`src/rtl/neuron_pkg.sv`:
```
// Shared types and helpers for the neuron accumulator: Q8.18 widths, FSM states
// and the 26-bit saturation function.
package neuron_pkg;

  localparam int VALUE_W  = 26;
  localparam int FRAC_W   = 18;
  localparam int SAT_IN_W = 64;

  typedef enum logic [1:0] {IDLE, ACCUM, FINISH, HOLD} state_t;

  typedef struct packed {
    logic [VALUE_W-1:0] value;
    logic               ovf;
  } sat_t;

  // Callers sign-extend their sum to SAT_IN_W so one function serves any ACC_W.
  function automatic sat_t sat26(input logic signed [SAT_IN_W-1:0] sum);
    sat_t r;
    if (sum > 64'sd33554431) begin
      r.value = 26'h1FFFFFF;
      r.ovf   = 1'b1;
    end else if (sum < -64'sd33554432) begin
      r.value = 26'h2000000;
      r.ovf   = 1'b1;
    end else begin
      r.value = sum[VALUE_W-1:0];
      r.ovf   = 1'b0;
    end
    return r;
  endfunction

endpackage

```
`src/rtl/neuron_accumulator_if.sv`:
```
// Partial-product input and activation output handshakes of the neuron accumulator.
interface neuron_accumulator_if;
  import neuron_pkg::*;

  logic               in_valid;
  logic               in_ready;
  logic [VALUE_W-1:0] in_value;
  logic [VALUE_W-1:0] bias;
  logic               out_valid;
  logic               out_ready;
  logic [VALUE_W-1:0] out_value;
  logic               out_overflow;

  modport master (
    output in_valid, in_value, bias, out_ready,
    input  in_ready, out_valid, out_value, out_overflow
  );

  modport slave (
    input  in_valid, in_value, bias, out_ready,
    output in_ready, out_valid, out_value, out_overflow
  );

endinterface

```
`src/rtl/neuron_accumulator_sat_relu.sv`:
```
// Combinational saturation of the biased neuron sum to Q8.18, with optional ReLU.
module sat_relu
  import neuron_pkg::*;
#(
  parameter int ACC_W = 33,
  parameter int RELU  = 1
) (
  input  logic signed [ACC_W-1:0] sum,
  output logic [VALUE_W-1:0]      value,
  output logic                    ovf
);

  logic signed [SAT_IN_W-1:0] sum_wide;
  sat_t                       sat;

  assign sum_wide = {{(SAT_IN_W-ACC_W){sum[ACC_W-1]}}, sum};

  // ReLU acts after saturation, so a clamped negative overflow still reports ovf.
  always_comb begin
    sat   = sat26(sum_wide);
    value = sat.value;
    ovf   = sat.ovf;
    if (RELU != 0 && sat.value[VALUE_W-1]) begin
      value = '0;
    end
  end

endmodule

```
`src/rtl/neuron_accumulator.sv`:
```
// Accumulates CHUNKS DotProduct partial products, adds bias, saturates/ReLUs,
// and offers the activation on a valid/ready handshake.
module neuron_accumulator
  import neuron_pkg::*;
#(
  parameter int CHUNKS = 79,
  parameter int ACC_W  = 33,
  parameter int RELU   = 1
) (
  input  logic                  clk,
  input  logic                  GlobalReset,
  neuron_accumulator_if.slave   bus
);

  localparam int CNT_W = $clog2(CHUNKS + 1);

  state_t                   state, next_state;
  logic signed [ACC_W-1:0]  acc;
  logic signed [ACC_W-1:0]  in_sext;
  logic signed [ACC_W-1:0]  bias_sext;
  logic signed [ACC_W-1:0]  sum;
  logic [CNT_W-1:0]         cnt;
  logic                     accept;
  logic                     last_beat;
  logic [VALUE_W-1:0]       sat_value;
  logic                     sat_ovf;
  logic [VALUE_W-1:0]       out_value_q;
  logic                     out_overflow_q;

  assign in_sext   = {{(ACC_W-VALUE_W){bus.in_value[VALUE_W-1]}}, bus.in_value};
  assign bias_sext = {{(ACC_W-VALUE_W){bus.bias[VALUE_W-1]}}, bus.bias};
  assign sum       = acc + bias_sext;
  assign accept    = bus.in_valid && bus.in_ready;
  assign last_beat = (state == IDLE  && CHUNKS == 1) ||
                     (state == ACCUM && cnt == CNT_W'(CHUNKS - 1));

  sat_relu #(.ACC_W(ACC_W), .RELU(RELU)) u_sat_relu (
    .sum   (sum),
    .value (sat_value),
    .ovf   (sat_ovf)
  );

  always_ff @(posedge clk) begin
    if (GlobalReset) state <= IDLE;
    else             state <= next_state;
  end

  always_comb begin
    next_state = state;
    unique case (state)
      IDLE, ACCUM: if (accept) next_state = last_beat ? FINISH : ACCUM;
      FINISH:      next_state = HOLD;
      HOLD:        if (bus.out_ready) next_state = IDLE;
      default:     next_state = IDLE;
    endcase
  end

  always_comb begin
    bus.in_ready     = (state == IDLE) || (state == ACCUM);
    bus.out_valid    = (state == HOLD);
    bus.out_value    = out_value_q;
    bus.out_overflow = out_overflow_q;
  end

  // The first beat of a neuron overwrites acc, so no clear is needed between neurons.
  always_ff @(posedge clk) begin
    if (GlobalReset) begin
      acc            <= '0;
      cnt            <= '0;
      out_value_q    <= '0;
      out_overflow_q <= 1'b0;
    end else begin
      unique case (state)
        IDLE: if (accept) begin
          acc <= in_sext;
          cnt <= CNT_W'(1);
        end
        ACCUM: if (accept) begin
          acc <= acc + in_sext;
          cnt <= cnt + 1'b1;
        end
        FINISH: begin
          out_value_q    <= sat_value;
          out_overflow_q <= sat_ovf;
          cnt            <= '0;
        end
        default: ;
      endcase
    end
  end

endmodule

```
`src/flat_wrapper.sv`:
```
// flat-port wrapper written by rule: the top's interface ports become plain ports
module neuron_accumulator_flat import neuron_pkg::*;
#(
  parameter int CHUNKS = 79,
  parameter int ACC_W  = 33,
  parameter int RELU   = 1
)
  (clk, GlobalReset, bus_in_valid, bus_in_value, bus_bias, bus_out_ready, bus_in_ready, bus_out_valid, bus_out_value, bus_out_overflow);
  neuron_accumulator_if bus_i ();
  input  logic clk;
  input  logic GlobalReset;
  input wire logic [$bits(bus_i.in_valid)-1:0] bus_in_valid;
  input wire logic [$bits(bus_i.in_value)-1:0] bus_in_value;
  input wire logic [$bits(bus_i.bias)-1:0] bus_bias;
  input wire logic [$bits(bus_i.out_ready)-1:0] bus_out_ready;
  output wire logic [$bits(bus_i.in_ready)-1:0] bus_in_ready;
  output wire logic [$bits(bus_i.out_valid)-1:0] bus_out_valid;
  output wire logic [$bits(bus_i.out_value)-1:0] bus_out_value;
  output wire logic [$bits(bus_i.out_overflow)-1:0] bus_out_overflow;
  assign bus_i.in_valid = bus_in_valid;
  assign bus_i.in_value = bus_in_value;
  assign bus_i.bias = bus_bias;
  assign bus_i.out_ready = bus_out_ready;
  assign bus_in_ready = bus_i.in_ready;
  assign bus_out_valid = bus_i.out_valid;
  assign bus_out_value = bus_i.out_value;
  assign bus_out_overflow = bus_i.out_overflow;
  neuron_accumulator #(.CHUNKS(CHUNKS), .ACC_W(ACC_W), .RELU(RELU)) u_core (.clk(clk), .GlobalReset(GlobalReset), .bus(bus_i));
endmodule
```
`config.mk`:
```
export PLATFORM = asap7
export DESIGN_NAME = neuron_accumulator_flat
export DESIGN_NICKNAME = d
export VERILOG_FILES = /design/src/rtl/neuron_pkg.sv /design/src/rtl/neuron_accumulator_if.sv /design/src/rtl/neuron_accumulator_sat_relu.sv /design/src/rtl/neuron_accumulator.sv /design/src/flat_wrapper.sv
export SDC_FILE = /design/constraint.sdc
export NUM_CORES = 1
export LEC_CHECK = 0
export ABC_AREA = 1
export BUFFER_PORTS_ARGS = -buffer_cell BUFx2_ASAP7_75t_R
export CAP_MARGIN = 40
export CELL_PAD_IN_SITES_DETAIL_PLACEMENT = 1
export CELL_PAD_IN_SITES_GLOBAL_PLACEMENT = 2
export CORE_MARGIN = 2.5
export CORE_UTILIZATION = 42
export CORNER = BC
export CTS_BUF_LIST = BUFx2_ASAP7_75t_R BUFx4_ASAP7_75t_R BUFx8_ASAP7_75t_R
export DETAILED_ROUTE_END_ITERATION = 10
export PLACE_DENSITY_LB_ADDON = 0.08
export SLEW_MARGIN = 30
export SYNTH_ARGS = -nofsm -noshare
export SYNTH_HDL_FRONTEND = slang
export SYNTH_HIERARCHICAL = 1
export SYNTH_MINIMUM_KEEP_SIZE = 0
export SYNTH_SLANG_ARGS = --single-unit
```
`constraint.sdc`:
```
# times in ps, capacitances in fF
create_clock -name clk -period 970 [get_ports clk]
set_input_delay 194 -clock clk [delete_from_list [all_inputs] [get_ports clk]]
set_output_delay 194 -clock clk [all_outputs]
set_load 2 [all_outputs]
```
==> results of run 1 <==
[flip-flops by register name, indices dropped and copies added (netlist names)]
register / flops
u_core/cnt: 7
u_core/bus.out_overflow: 1
u_core/bus.out_value: 26
u_core/acc: 33
u_core/state: 2
[where the power goes]
group          leakage (nW)  internal (mW)  switching [mW]
Clock                  1.05         0.0267          0.0454
Combinational          86.9          0.109           0.143
Sequential             11.2          0.112          0.0111
Total                  99.1          0.248           0.200
[final cells by class]
cell class,count,area share
Clock buffer,10,0.00681
Clock inverter,6,0.00321
Inverter,204,0.0629
Multi-Input combinational cell,954,0.710
Sequential cell,69,0.138
Tap cell,132,0.0265
Tie cell,1,0.000301
Timing Repair Buffer,92,0.0521
[metrics by stage]
step            util  instance area, um^2
2_1_floorplan      -                  138
3_3_place_gp   0.444                  143
3_5_place_dp   0.448                  144
4_1_cts        0.453                  146
5_1_grt        0.453                  146
6_report       0.453                  146
[worst max path at each step]
stage / to / cells past startpoint / startpoint / slack [ps]
2_1_floorplan: u_core/bus.out_value[21] / 17 / bus_bias[0] / 508
3_3_place_gp: u_core/bus.out_value[0] / 15 / bus_bias[0] / 432
3_5_place_dp: u_core/bus.out_value[5] / 19 / bus_bias[0] / 456
4_1_cts: u_core/bus.out_value[5] / 19 / bus_bias[0] / 516
5_1_grt: u_core/bus.out_value[2] / 19 / bus_bias[0] / 499
6_report: u_core/bus.out_value[2] / 19 / bus_bias[0] / 512
[placed cells by master (no fill, tap or decap), drive strengths merged]
cell,instances
OR4,2
OA21,98
TIELO,1
NOR3,3
NAND2,188
XOR2,80
DFFHQN,69
OR2,1
AND3,14
INV,210
OAI21,93
FA,2
NOR2,134
AND5,1
AND2,78
AOI22,2
AO21,83
AOI21,110
AO221,2
AO32,1
BUF,102
AOI211,3
XNOR2,43
MAJ,6
AO22,2
NAND3,8
[critical path, delay by kind of cell]
kind / cells / cell delay (ps)
xor+xnor: 1 / 27
compound gates: 4 / 66
buf+inv: 5 / 83
fa+ha+maj: 1 / 26
simple gates: 8 / 95
[synth_stat cells]
master / n
XNOR2x1: 16
AND5x1: 1
AOI22x1: 2
AOI21x1: 110
BUFx2: 21
NAND2x2: 10
BUFx6f: 13
BUFx4f: 4
INVx3: 1
NOR2x1: 125
INVx1: 192
AO32x1: 1
OR2x2: 1
XOR2x1: 3
OR4x1: 2
AO221x1: 2
OA21x2: 98
NAND3x2: 1
NAND2x1: 178
INVx2: 10
BUFx8: 1
FAx1: 2
TIELOx1: 1
BUFx3: 7
XOR2x2: 77
XNOR2x2: 27
NOR2x2: 9
AO22x1: 2
AND2x2: 77
MAJx2: 6
AND3x1: 14
BUFx5: 1
DFFHQNx1: 69
NOR3x1: 3
AO21x1: 83
AND2x4: 1
INVx5: 1
AOI211x1: 3
OAI21x1: 93
BUFx12f: 1
NAND3x1: 7
[cells by family after synthesis]
group | Yosys count
other | 1
DFF | 69
AOI/OAI and AO/OA | 394
buffers and inverters | 252
xor gates and xnor gates | 123
adders and majority gates | 8
and+or+nand+nor | 429
[layer usage]
layer / routed length, um / track usage / vias to the layer above
M1: - / - / 4100
M2: 1540 / 0.187 / 5545
M3: 1580 / 0.150 / 307
M4: 169 / 0.0159 / 72
M5: 119 / 0.0220 / 0
M6: 0 / 0 / 0
M7: 0 / 0 / -
==> flow_metrics.py, run 1 <==
metrics = {
    "run_status": {
        "status": "finished, final reports clean",
    },
    "yosys": {
        "synth_adder_area_share": 0.00868,
        "ys_types": 41,
        "synth_warnings": 34,
        "synth-compound-area-share": 0.308,
        "synth_top_area_frac": 0.146,
        "synth_xor_area_frac": 0.145,
        "synth_comb_area_leader": "compound AO/OA/AOI/OAI gates",
        "synthSimpleGateAreaFrac": 0.288,
        "synthTopCellsByArea": "DFFHQNx1 15%, NAND2x1 11%, AOI21x1 9.3%",
        "syn_nets": 1334,
        "seq_area_frac_synth": 0.146,
        "yosys_register_bits": 69,
        "syn-cell-area_um2": 138,
        "synth_cells": 1276,
        "synth_area_per_cell_um2": 0.108,
        "yosysTopAreaCell": "DFFHQNx1",
    },
    "clock_network": {
        "cts-root-buf": "BUFx4",
        "cts.repair.resized": 0,
        "post_cts.repair.setup_buffers": 0,
        "htree_levels": 3,
        "cts-hold-fix-buffers": 0,
        "clock_latency_ps": 50,
        "clk_pin_slew_worst_paths_ps": 20,
        "cts_tree": "done",
        "cts_made_buffers": 9,
        "cts_sinks": 69,
        "clock_path_buffers": 2,
    },
    "timing": {
        "fin_skew_ps": 4.15,
        "maxSlewHeadroom": 0.432,
        "hold_violations": 0,
        "rsz0062_at_grt": "false",
        "period_share": 0.472,
        "setup_viol": 0,
        "fmax_mhz": 2180,
        "period_minus_slack_ps": 458,
        "fin_tns_setup_ps": 0,
        "maxSlewViolCount": 0,
        "setup_ws_ps": 512,
        "timing.hold.ws_ps": 36.7,
        "worst_slew_pin_slew_ps": 182,
    },
    "worst_setup_path": {
        "crit_path_end_kind": "flip-flop",
        "r2r-start": "u_core/state[0]",
        "crit_type": "in2reg",
        "crit_slowest_cell": "BUFx10",
        "critPathMostFrequentCell": "NAND2x1",
        "rrSetupSlack_ps": 559,
        "crit_chain": "BUFx2 -> INVx1 -> NOR2x1 -> FAx1 -> INVx1 -> NAND3x1 -> AOI21x1 -> OAI21x1 -> NAND2x1 -> NAND2x1 -> NAND2x1 -> XOR2x2 -> NOR2x1 -> NAND2x1 -> OAI21x1 -> BUFx10 -> BUFx6f -> NAND2x1 -> OA21x2",
        "worstReg2RegEnd": "u_core/bus.out_value[24]",
        "worstPathArrival_ps": 498,
        "critPathMaxStageDelay_ps": 28,
        "critical_path_required_ps": 1011,
        "r2r_cells": 4,
        "worstPathMaxFanout": 12,
        "startpoint_type": "input pin",
    },
    "finish": {
        "syn_to_final_growth_pct": 5.69,
        "n_antenna_cell": 0,
        "n_fill_cell": 2352,
        "seq_area_um2": 20.1,
        "fin_nets": 1389,
        "layoutNonFillerInstCount": 1468,
        "multi_input_area_um2": 103,
        "drive_gt1_frac": 0.320,
    },
    "pwr": {
        "p_leak_nw": 99.1,
        "power_uw": 447,
        "power_density_nw_per_um2": 3070,
        "ir_drop_uv": 769,
    },
    "run": {
        "maxCapViolCount": 0,
    },
    "global_routing": {
        "grt_pass1_vias": 9524,
        "grt_overflow": 0,
        "grt_pass1_wl_um": 5220,
        "grt_start_max_net_pins": 36,
        "grt_util_all_layers": 0.0777,
    },
    "drt": {
        "drtAntennaViolNets": 0,
        "routedWlPerCell_um": 2.33,
        "dr.first_iter.drc_count": 120,
        "wirelength_um": 3420,
        "via_per_inst": 6.83,
        "first_pass_iters": 3,
        "vias": 10024,
        "drc": 0,
    },
    "floorplan": {
        "io_pins": 85,
        "dieHeight_um": 23.1,
        "initial_utilization": 0.428,
        "coreArea_um2": 321,
        "die_w_um": 23.1,
        "dieArea_um2": 534,
        "rows": 66,
    },
    "worst_hold_path": {
        "hold_class": "reg2reg",
        "hold_start": "u_core/cnt[3]",
        "hold_depth": 1,
        "worst_hold_path.endpoint": "u_core/cnt[3]",
    },
    "place": {
        "dp_cells": 1452,
        "place_ws_ps": 456,
        "io_buffers": 84,
        "gp_congestion": 0.578,
        "dp_hpwl_um": 2950,
    },
}
Power figures use the tool's default switching activity.
==> inputs of run 2 (changes only) <==
--- a/config.mk
+++ b/config.mk
@@ -11,7 +11,7 @@
 export CELL_PAD_IN_SITES_DETAIL_PLACEMENT = 1
 export CELL_PAD_IN_SITES_GLOBAL_PLACEMENT = 2
 export CORE_MARGIN = 2.5
-export CORE_UTILIZATION = 42
+export CORE_UTILIZATION = 35
 export CORNER = BC
 export CTS_BUF_LIST = BUFx2_ASAP7_75t_R BUFx4_ASAP7_75t_R BUFx8_ASAP7_75t_R
 export DETAILED_ROUTE_END_ITERATION = 10
==> constraint.sdc (replaced) <==
# times in ps, capacitances in fF
create_clock -name clk -period 400 [get_ports clk]
set_input_delay 80 -clock clk [delete_from_list [all_inputs] [get_ports clk]]
set_output_delay 80 -clock clk [all_outputs]
set_load 2 [all_outputs]
==> run 2 against run 1 <==
  * Clock power grew to 2.5 times the previous value
  * Via count fell by 1.6%
  * Largest power group unchanged
  * Largest cell class unchanged
  * Setup slack got worse by 460 ps
  * Die area grew 16%
  * Core utilization decreased by 7.4 points
  * Wire length grew 4.0%
==> flow_metrics.py, run 2 (same netlist as run 1, synthesis figures left out) <==
metrics = {
    "run_status": {
        "status": "finished, final reports clean",
    },
    "floorplan": {
        "io_pins": 85,
        "dieArea_um2": 617,
        "coreArea_um2": 384,
        "die_w_um": 24.8,
        "initial_utilization": 0.358,
        "rows": 72,
        "dieHeight_um": 24.8,
    },
    "worst_setup_path": {
        "worstReg2RegEnd": "u_core/bus.out_value[5]",
        "critPathMaxStageDelay_ps": 67,
        "r2r_cells": 15,
        "crit_path_end_kind": "flip-flop",
        "cp_num_buf_inv": 2,
        "r2r-start": "u_core/acc[5]",
        "rrSetupSlack_ps": 56,
        "critical_path_required_ps": 442,
        "startpoint_type": "flip-flop",
        "crit_slowest_cell": "DFFHQNx1",
        "crit_type": "reg2reg",
        "crit_chain": "INVx1 -> AND2x2 -> AO21x1 -> AO21x1 -> OAI21x1 -> AOI21x1 -> OAI21x1 -> NAND2x1 -> XOR2x2 -> NOR2x1 -> NAND2x1 -> OAI21x1 -> BUFx6f -> NAND2x1 -> OA21x2",
        "cp_top_family": "compound AO/OA/AOI/OAI gates",
        "worstPathArrival_ps": 386,
        "worstPathMaxFanout": 26,
    },
    "clock_network": {
        "cts-root-buf": "BUFx4",
        "cts_tree": "done",
        "cts-hold-fix-buffers": 0,
        "post_cts.repair.setup_buffers": 0,
        "clock_path_buffers": 2,
        "cts_sinks": 69,
        "htree_levels": 3,
        "clock_latency_ps": 52,
        "cts_made_buffers": 9,
        "clk_pin_slew_worst_paths_ps": 22,
        "cts.repair.resized": 0,
    },
    "global_routing": {
        "grt_pass1_wl_um": 5380,
        "grt_util_all_layers": 0.0697,
        "grt_start_max_net_pins": 35,
        "grt_pass1_vias": 9451,
        "grt_overflow": 0,
    },
    "place": {
        "dp_cells": 1464,
        "gp_congestion": 0.563,
        "io_buffers": 84,
        "dp_hpwl_um": 3100,
    },
    "timing": {
        "fin_tns_setup_ps": 0,
        "period_minus_slack_ps": 344,
        "worst_slew_pin_slew_ps": 161,
        "timing.hold.ws_ps": 37.2,
        "fin_skew_ps": 5.32,
        "maxSlewViolCount": 0,
        "period_share": 0.861,
        "fmax_mhz": 2900,
        "maxSlewHeadroom": 0.496,
        "setup_viol": 0,
        "hold_violations": 0,
        "rsz0062_at_grt": "false",
    },
    "finish": {
        "final_cell_mix": "192 x INVx1, 178 x NAND2x1, 125 x NOR2x1, 110 x AOI21x1, 98 x OA21x2",
        "n_fill_cell": 2578,
        "multi_input_area_um2": 103,
        "syn_to_final_growth_pct": 5.57,
        "regMostFlops": "u_core/acc",
        "utilization": 0.378,
        "seq_area_um2": 20.1,
        "largest_reg_flops": 33,
        "mostFrequentLayoutCell": "INVx1",
        "drive_gt1_frac": 0.320,
        "layoutNonFillerInstCount": 1480,
        "fin_nets": 1389,
        "n_antenna_cell": 0,
    },
    "pwr": {
        "ir_drop_uv": 1740,
        "switchingPower_uw": 489,
        "p_leak_nw": 98.7,
        "power_density_nw_per_um2": 7440,
        "switching_share": 0.452,
        "p_seq_frac": 0.276,
        "p_int_uw": 592,
        "clock_power_share": 0.167,
        "comb_power_share": 0.557,
    },
    "drt": {
        "via_per_inst": 6.67,
        "drc": 0,
        "routedWlPerCell_um": 2.40,
        "first_pass_iters": 4,
        "vias": 9868,
        "dr.first_iter.drc_count": 120,
        "drtAntennaViolNets": 0,
        "wirelength_um": 3550,
    },
    "worst_hold_path": {
        "hold_class": "reg2reg",
        "worst_hold_path.endpoint": "u_core/cnt[3]",
        "hold_start": "u_core/cnt[3]",
        "hold_depth": 1,
    },
    "run": {
        "maxCapViolCount": 0,
    },
}
-- run 2: cell types whose count changed in the layout (fill, tap and decap cells not counted) --
cell	change
INVx6	+1
INVx2	-2
INVx3	+2
BUFx2	-1
BUFx3	+5
BUFx10	-5
-- run 2: layout make-up --
class,count,area share
Multi-Input combinational cell,954,0.711
Sequential cell,69,0.138
Inverter,204,0.0630
Timing Repair Buffer,92,0.0481
Tap cell,144,0.0289
Clock buffer,9,0.00632
Clock inverter,7,0.00421
Tie cell,1,0.000301
-- run 2: power by group through the flow --
stage / Combinational, mW / Clock (mW) / Sequential [mW]
after CTS: 0.609 / 0.184 / 0.298
after detailed placement: 0.608 / 0 / 0.308
after global routing: 0.634 / 0.192 / 0.300
final: 0.602 / 0.181 / 0.298
after global placement: 0.606 / 0 / 0.308
after floorplan: 0.557 / 0 / 0.292
-- run 2: layer usage --
| metal | global-route usage | share of wire | wire length [um] |
|---|---|---|---|
| M2 | 0.170 | 0.46 | 1630 |
| M4 | 0.0158 | 0.049 | 175 |
| M3 | 0.134 | 0.46 | 1630 |
| M7 | 0 | 0 | 0 |
| M5 | 0.0179 | 0.032 | 113 |
| M6 | 0 | 0 | 0 |
-- run 2: worst max path at each step --
stage,from,endpoint,depth (start not counted)
floorplan,bus_bias[0],u_core/bus.out_value[21],17
global placement,bus_bias[0],u_core/bus.out_value[0],18
detailed placement,bus_bias[0],u_core/bus.out_value[2],18
CTS,u_core/acc[5],u_core/bus.out_value[2],15
global route,u_core/acc[1],u_core/bus.out_value[5],16
finish,u_core/acc[5],u_core/bus.out_value[5],15
-- run 2: per-stage QoR --
stage	area, um^2	setup WS (ps)	total power, mW
2_1_floorplan	138	51.9	0.849
3_3_place_gp	144	29.2	0.914
3_5_place_dp	144	28.3	0.916
4_1_cts	145	59.2	1.09
5_1_grt	145	39.1	1.13
6_report	145	55.7	1.08
==> inputs of run 3 (changes only) <==
--- a/config.mk
+++ b/config.mk
@@ -5,13 +5,12 @@
 export SDC_FILE = /design/constraint.sdc
 export NUM_CORES = 1
 export LEC_CHECK = 0
-export ABC_AREA = 1
 export BUFFER_PORTS_ARGS = -buffer_cell BUFx2_ASAP7_75t_R
 export CAP_MARGIN = 40
 export CELL_PAD_IN_SITES_DETAIL_PLACEMENT = 1
 export CELL_PAD_IN_SITES_GLOBAL_PLACEMENT = 2
 export CORE_MARGIN = 2.5
-export CORE_UTILIZATION = 35
+export CORE_UTILIZATION = 36
 export CORNER = BC
 export CTS_BUF_LIST = BUFx2_ASAP7_75t_R BUFx4_ASAP7_75t_R BUFx8_ASAP7_75t_R
 export DETAILED_ROUTE_END_ITERATION = 10
@@ -19,6 +18,4 @@
 export SLEW_MARGIN = 30
 export SYNTH_ARGS = -nofsm -noshare
 export SYNTH_HDL_FRONTEND = slang
-export SYNTH_HIERARCHICAL = 1
-export SYNTH_MINIMUM_KEEP_SIZE = 0
 export SYNTH_SLANG_ARGS = --single-unit
==> run 3 against run 2 <==
  * Clock power hardly changed
  * Synthesized area is 11% lower
  * Critical path depth is 1 lower
  * Flip-flop and latch count is 1 lower
  * Largest cell class unchanged
  * Cell count is 16% lower
  * Global-route usage is 0.35 points higher
  * Core utilization is 1.6 points higher
  * Setup slack worse by 12 ps
==> flow_metrics.py, run 3 <==
metrics = {
    "yosys": {
        "seq_area_frac_synth": 0.161,
        "synth_warnings": 1,
        "synth_top_area_frac": 0.161,
        "async_reset_ff_frac": 0,
        "syn_nets": 1114,
        "ys_types": 49,
        "synth_ff_type": "DFFHQNx1",
        "synth.most_common_cell": "INVx1",
        "syn-cell-area_um2": 123,
        "synth_area_per_cell_um2": 0.117,
        "yosys-top-cells-count": "105 x INVx1, 90 x NAND2x1, 88 x OA21x2, 88 x XNOR2x2, 80 x AO21x1",
        "yosysTopAreaCell": "DFFHQNx1",
        "synth_cells": 1056,
        "yosys_register_bits": 68,
        "synthTopCellsByArea": "DFFHQNx1 16%, XNOR2x2 11%, OA21x2 7.3%",
    },
    "pwr": {
        "p_seq_frac": 0.288,
        "power_density_nw_per_um2": 7910,
        "comb_power_share": 0.535,
        "switchingPower_uw": 415,
        "power_mw": 1.04,
        "ir_drop_uv": 1780,
        "p_leak_nw": 89.5,
        "switching_share": 0.399,
        "clock_power_share": 0.176,
        "p_int_uw": 625,
    },
    "drt": {
        "routedWlPerCell_um": 2.74,
        "dr.first_iter.drc_count": 176,
        "via_per_inst": 7.82,
        "vias": 9769,
        "drc": 0,
        "wirelength_um": 3430,
        "first_pass_iters": 4,
        "drtAntennaViolNets": 0,
    },
    "clock_network": {
        "cts_tree": "done",
        "cts-root-buf": "BUFx4",
        "clk_pin_slew_worst_paths_ps": 19,
        "clock_latency_ps": 51,
        "cts.repair.resized": 0,
        "htree_levels": 3,
        "clock_path_buffers": 2,
        "post_cts.repair.setup_buffers": 0,
        "cts-hold-fix-buffers": 0,
        "cts_made_buffers": 9,
        "cts_sinks": 68,
    },
    "finish": {
        "layoutNonFillerInstCount": 1249,
        "final_cell_mix": "105 x INVx1, 90 x NAND2x1, 88 x OA21x2, 88 x XNOR2x2, 85 x BUFx2",
        "n_antenna_cell": 0,
        "syn_to_final_growth_pct": 6.72,
        "final_area_um2": 131,
        "fin_nets": 1168,
        "regMostFlops": "u_core.acc",
        "mostFrequentLayoutCell": "INVx1",
        "largest_reg_flops": 33,
        "drive_gt1_frac": 0.439,
        "utilization": 0.395,
    },
    "timing": {
        "fin_skew_ps": 4.67,
        "hold_violations": 0,
        "rsz0062_at_grt": "false",
        "period_minus_slack_ps": 356,
        "fin_tns_setup_ps": 0,
        "period_share": 0.890,
        "maxSlewHeadroom": 0.460,
        "timing.hold.ws_ps": 42.5,
        "setup_viol": 0,
        "setup_ws_ps": 44.1,
        "fmax_mhz": 2810,
        "worst_slew_pin_slew_ps": 173,
        "maxSlewViolCount": 0,
    },
    "place": {
        "dp_hpwl_um": 2760,
        "place_ws_ps": 7.65,
        "io_buffers": 83,
        "dp_cells": 1233,
        "gp_congestion": 0.568,
        "placed_area_um2": 130,
    },
    "floorplan": {
        "dieArea_um2": 552,
        "die_w_um": 23.5,
        "coreArea_um2": 333,
        "initial_utilization": 0.370,
        "rows": 67,
        "io_pins": 85,
        "dieHeight_um": 23.5,
    },
    "worst_hold_path": {
        "hold_start": "u_core.bus.out_value[18]",
        "worst_hold_path.endpoint": "u_core.bus.out_value[18]",
        "hold_class": "reg2reg",
        "hold_depth": 1,
    },
    "worst_setup_path": {
        "r2r-start": "u_core.acc[0]",
        "worstPathMaxFanout": 24,
        "rrSetupSlack_ps": 44,
        "worstPathArrival_ps": 395,
        "crit_type": "reg2reg",
        "startpoint_type": "flip-flop",
        "critPathMaxStageDelay_ps": 41,
        "crit_chain": "INVx1 -> AND2x2 -> FAx1 -> MAJx2 -> MAJx2 -> OA21x2 -> OA31x2 -> OA31x2 -> OAI21x1 -> OR5x1 -> AND4x1 -> AO21x1 -> BUFx6f -> AOI221x1",
        "worstReg2RegEnd": "u_core.bus.out_value[1]",
        "crit_slowest_cell": "DFFHQNx1",
        "crit_path_end_kind": "flip-flop",
        "critical_path_required_ps": 440,
        "r2r_cells": 14,
    },
    "run": {
        "maxCapViolCount": 0,
    },
    "global_routing": {
        "grt_util_all_layers": 0.0732,
        "grt_start_max_net_pins": 37,
        "grt_pass1_vias": 9095,
        "grt_overflow": 0,
        "grt_pass1_wl_um": 5130,
    },
    "run_status": {
        "status": "finished, final reports clean",
    },
}
-- run 3: routing by layer --
metal | routed length, um | track usage
M4 | 233 | 0.0218
M5 | 132 | 0.0226
M3 | 1470 | 0.131
M7 | 0 | 0
M2 | 1590 | 0.181
M6 | 0 | 0
-- run 3: how the worst max path moves through the flow --
stage                              from                        to  slack [ps]  depth (start not counted)
after floorplan             bus_bias[0]  u_core.bus.out_value[16]          29                         14
after global placement      bus_bias[0]   u_core.bus.out_value[2]          10                         14
after detailed placement    bus_bias[0]   u_core.bus.out_value[1]           8                         14
after CTS                 u_core.acc[0]  u_core.bus.out_value[11]          45                         14
after global routing      u_core.acc[0]   u_core.bus.out_value[1]          34                         14
final                     u_core.acc[0]   u_core.bus.out_value[1]          44                         14
-- run 3: power groups by stage --
stage / clock (mW) / combinational (mW) / sequential, mW
after floorplan: 0 / 0.510 / 0.293
after global placement: 0 / 0.559 / 0.309
after detailed placement: 0 / 0.558 / 0.310
after CTS: 0.187 / 0.559 / 0.300
after global routing: 0.197 / 0.582 / 0.301
final: 0.183 / 0.557 / 0.300
-- run 3: worst max-delay path: cells and delay by family, from the launching register on --
| kind | cells | cell delay, ps |
|---|---|---|
| compound gates | 6 | 115 |
| simple gates | 3 | 74 |
| fa+ha+maj | 3 | 69 |
| flops | 1 | 41 |
| buf+inv | 2 | 35 |
-- run 3: cell families (layout without fill, tap and decap cells) --
family                     count (synthesis)  after routing  synth area share
adders and majority gates                 22             22            0.0246
DFF                                       68             68             0.161
buffers and inverters                    171            230            0.0819
other                                      1              1          0.000355
xor gates and xnor gates                 113            113             0.147
AOI/OAI and AO/OA                        353            353             0.343
and+or+nand+nor                          328            328             0.242
-- run 3: final cells by class --
cell class / count / area [um^2]
inverters: 111 / 5.02
flip-flops and latches: 68 / 19.8
well taps: 134 / 3.91
tie cells: 1 / 0.0437
repair buffers: 103 / 7.92
multi-input cells: 816 / 93.3
clock buffers: 12 / 1.24
clock inverters: 4 / 0.292
fillers: 2189 / 202
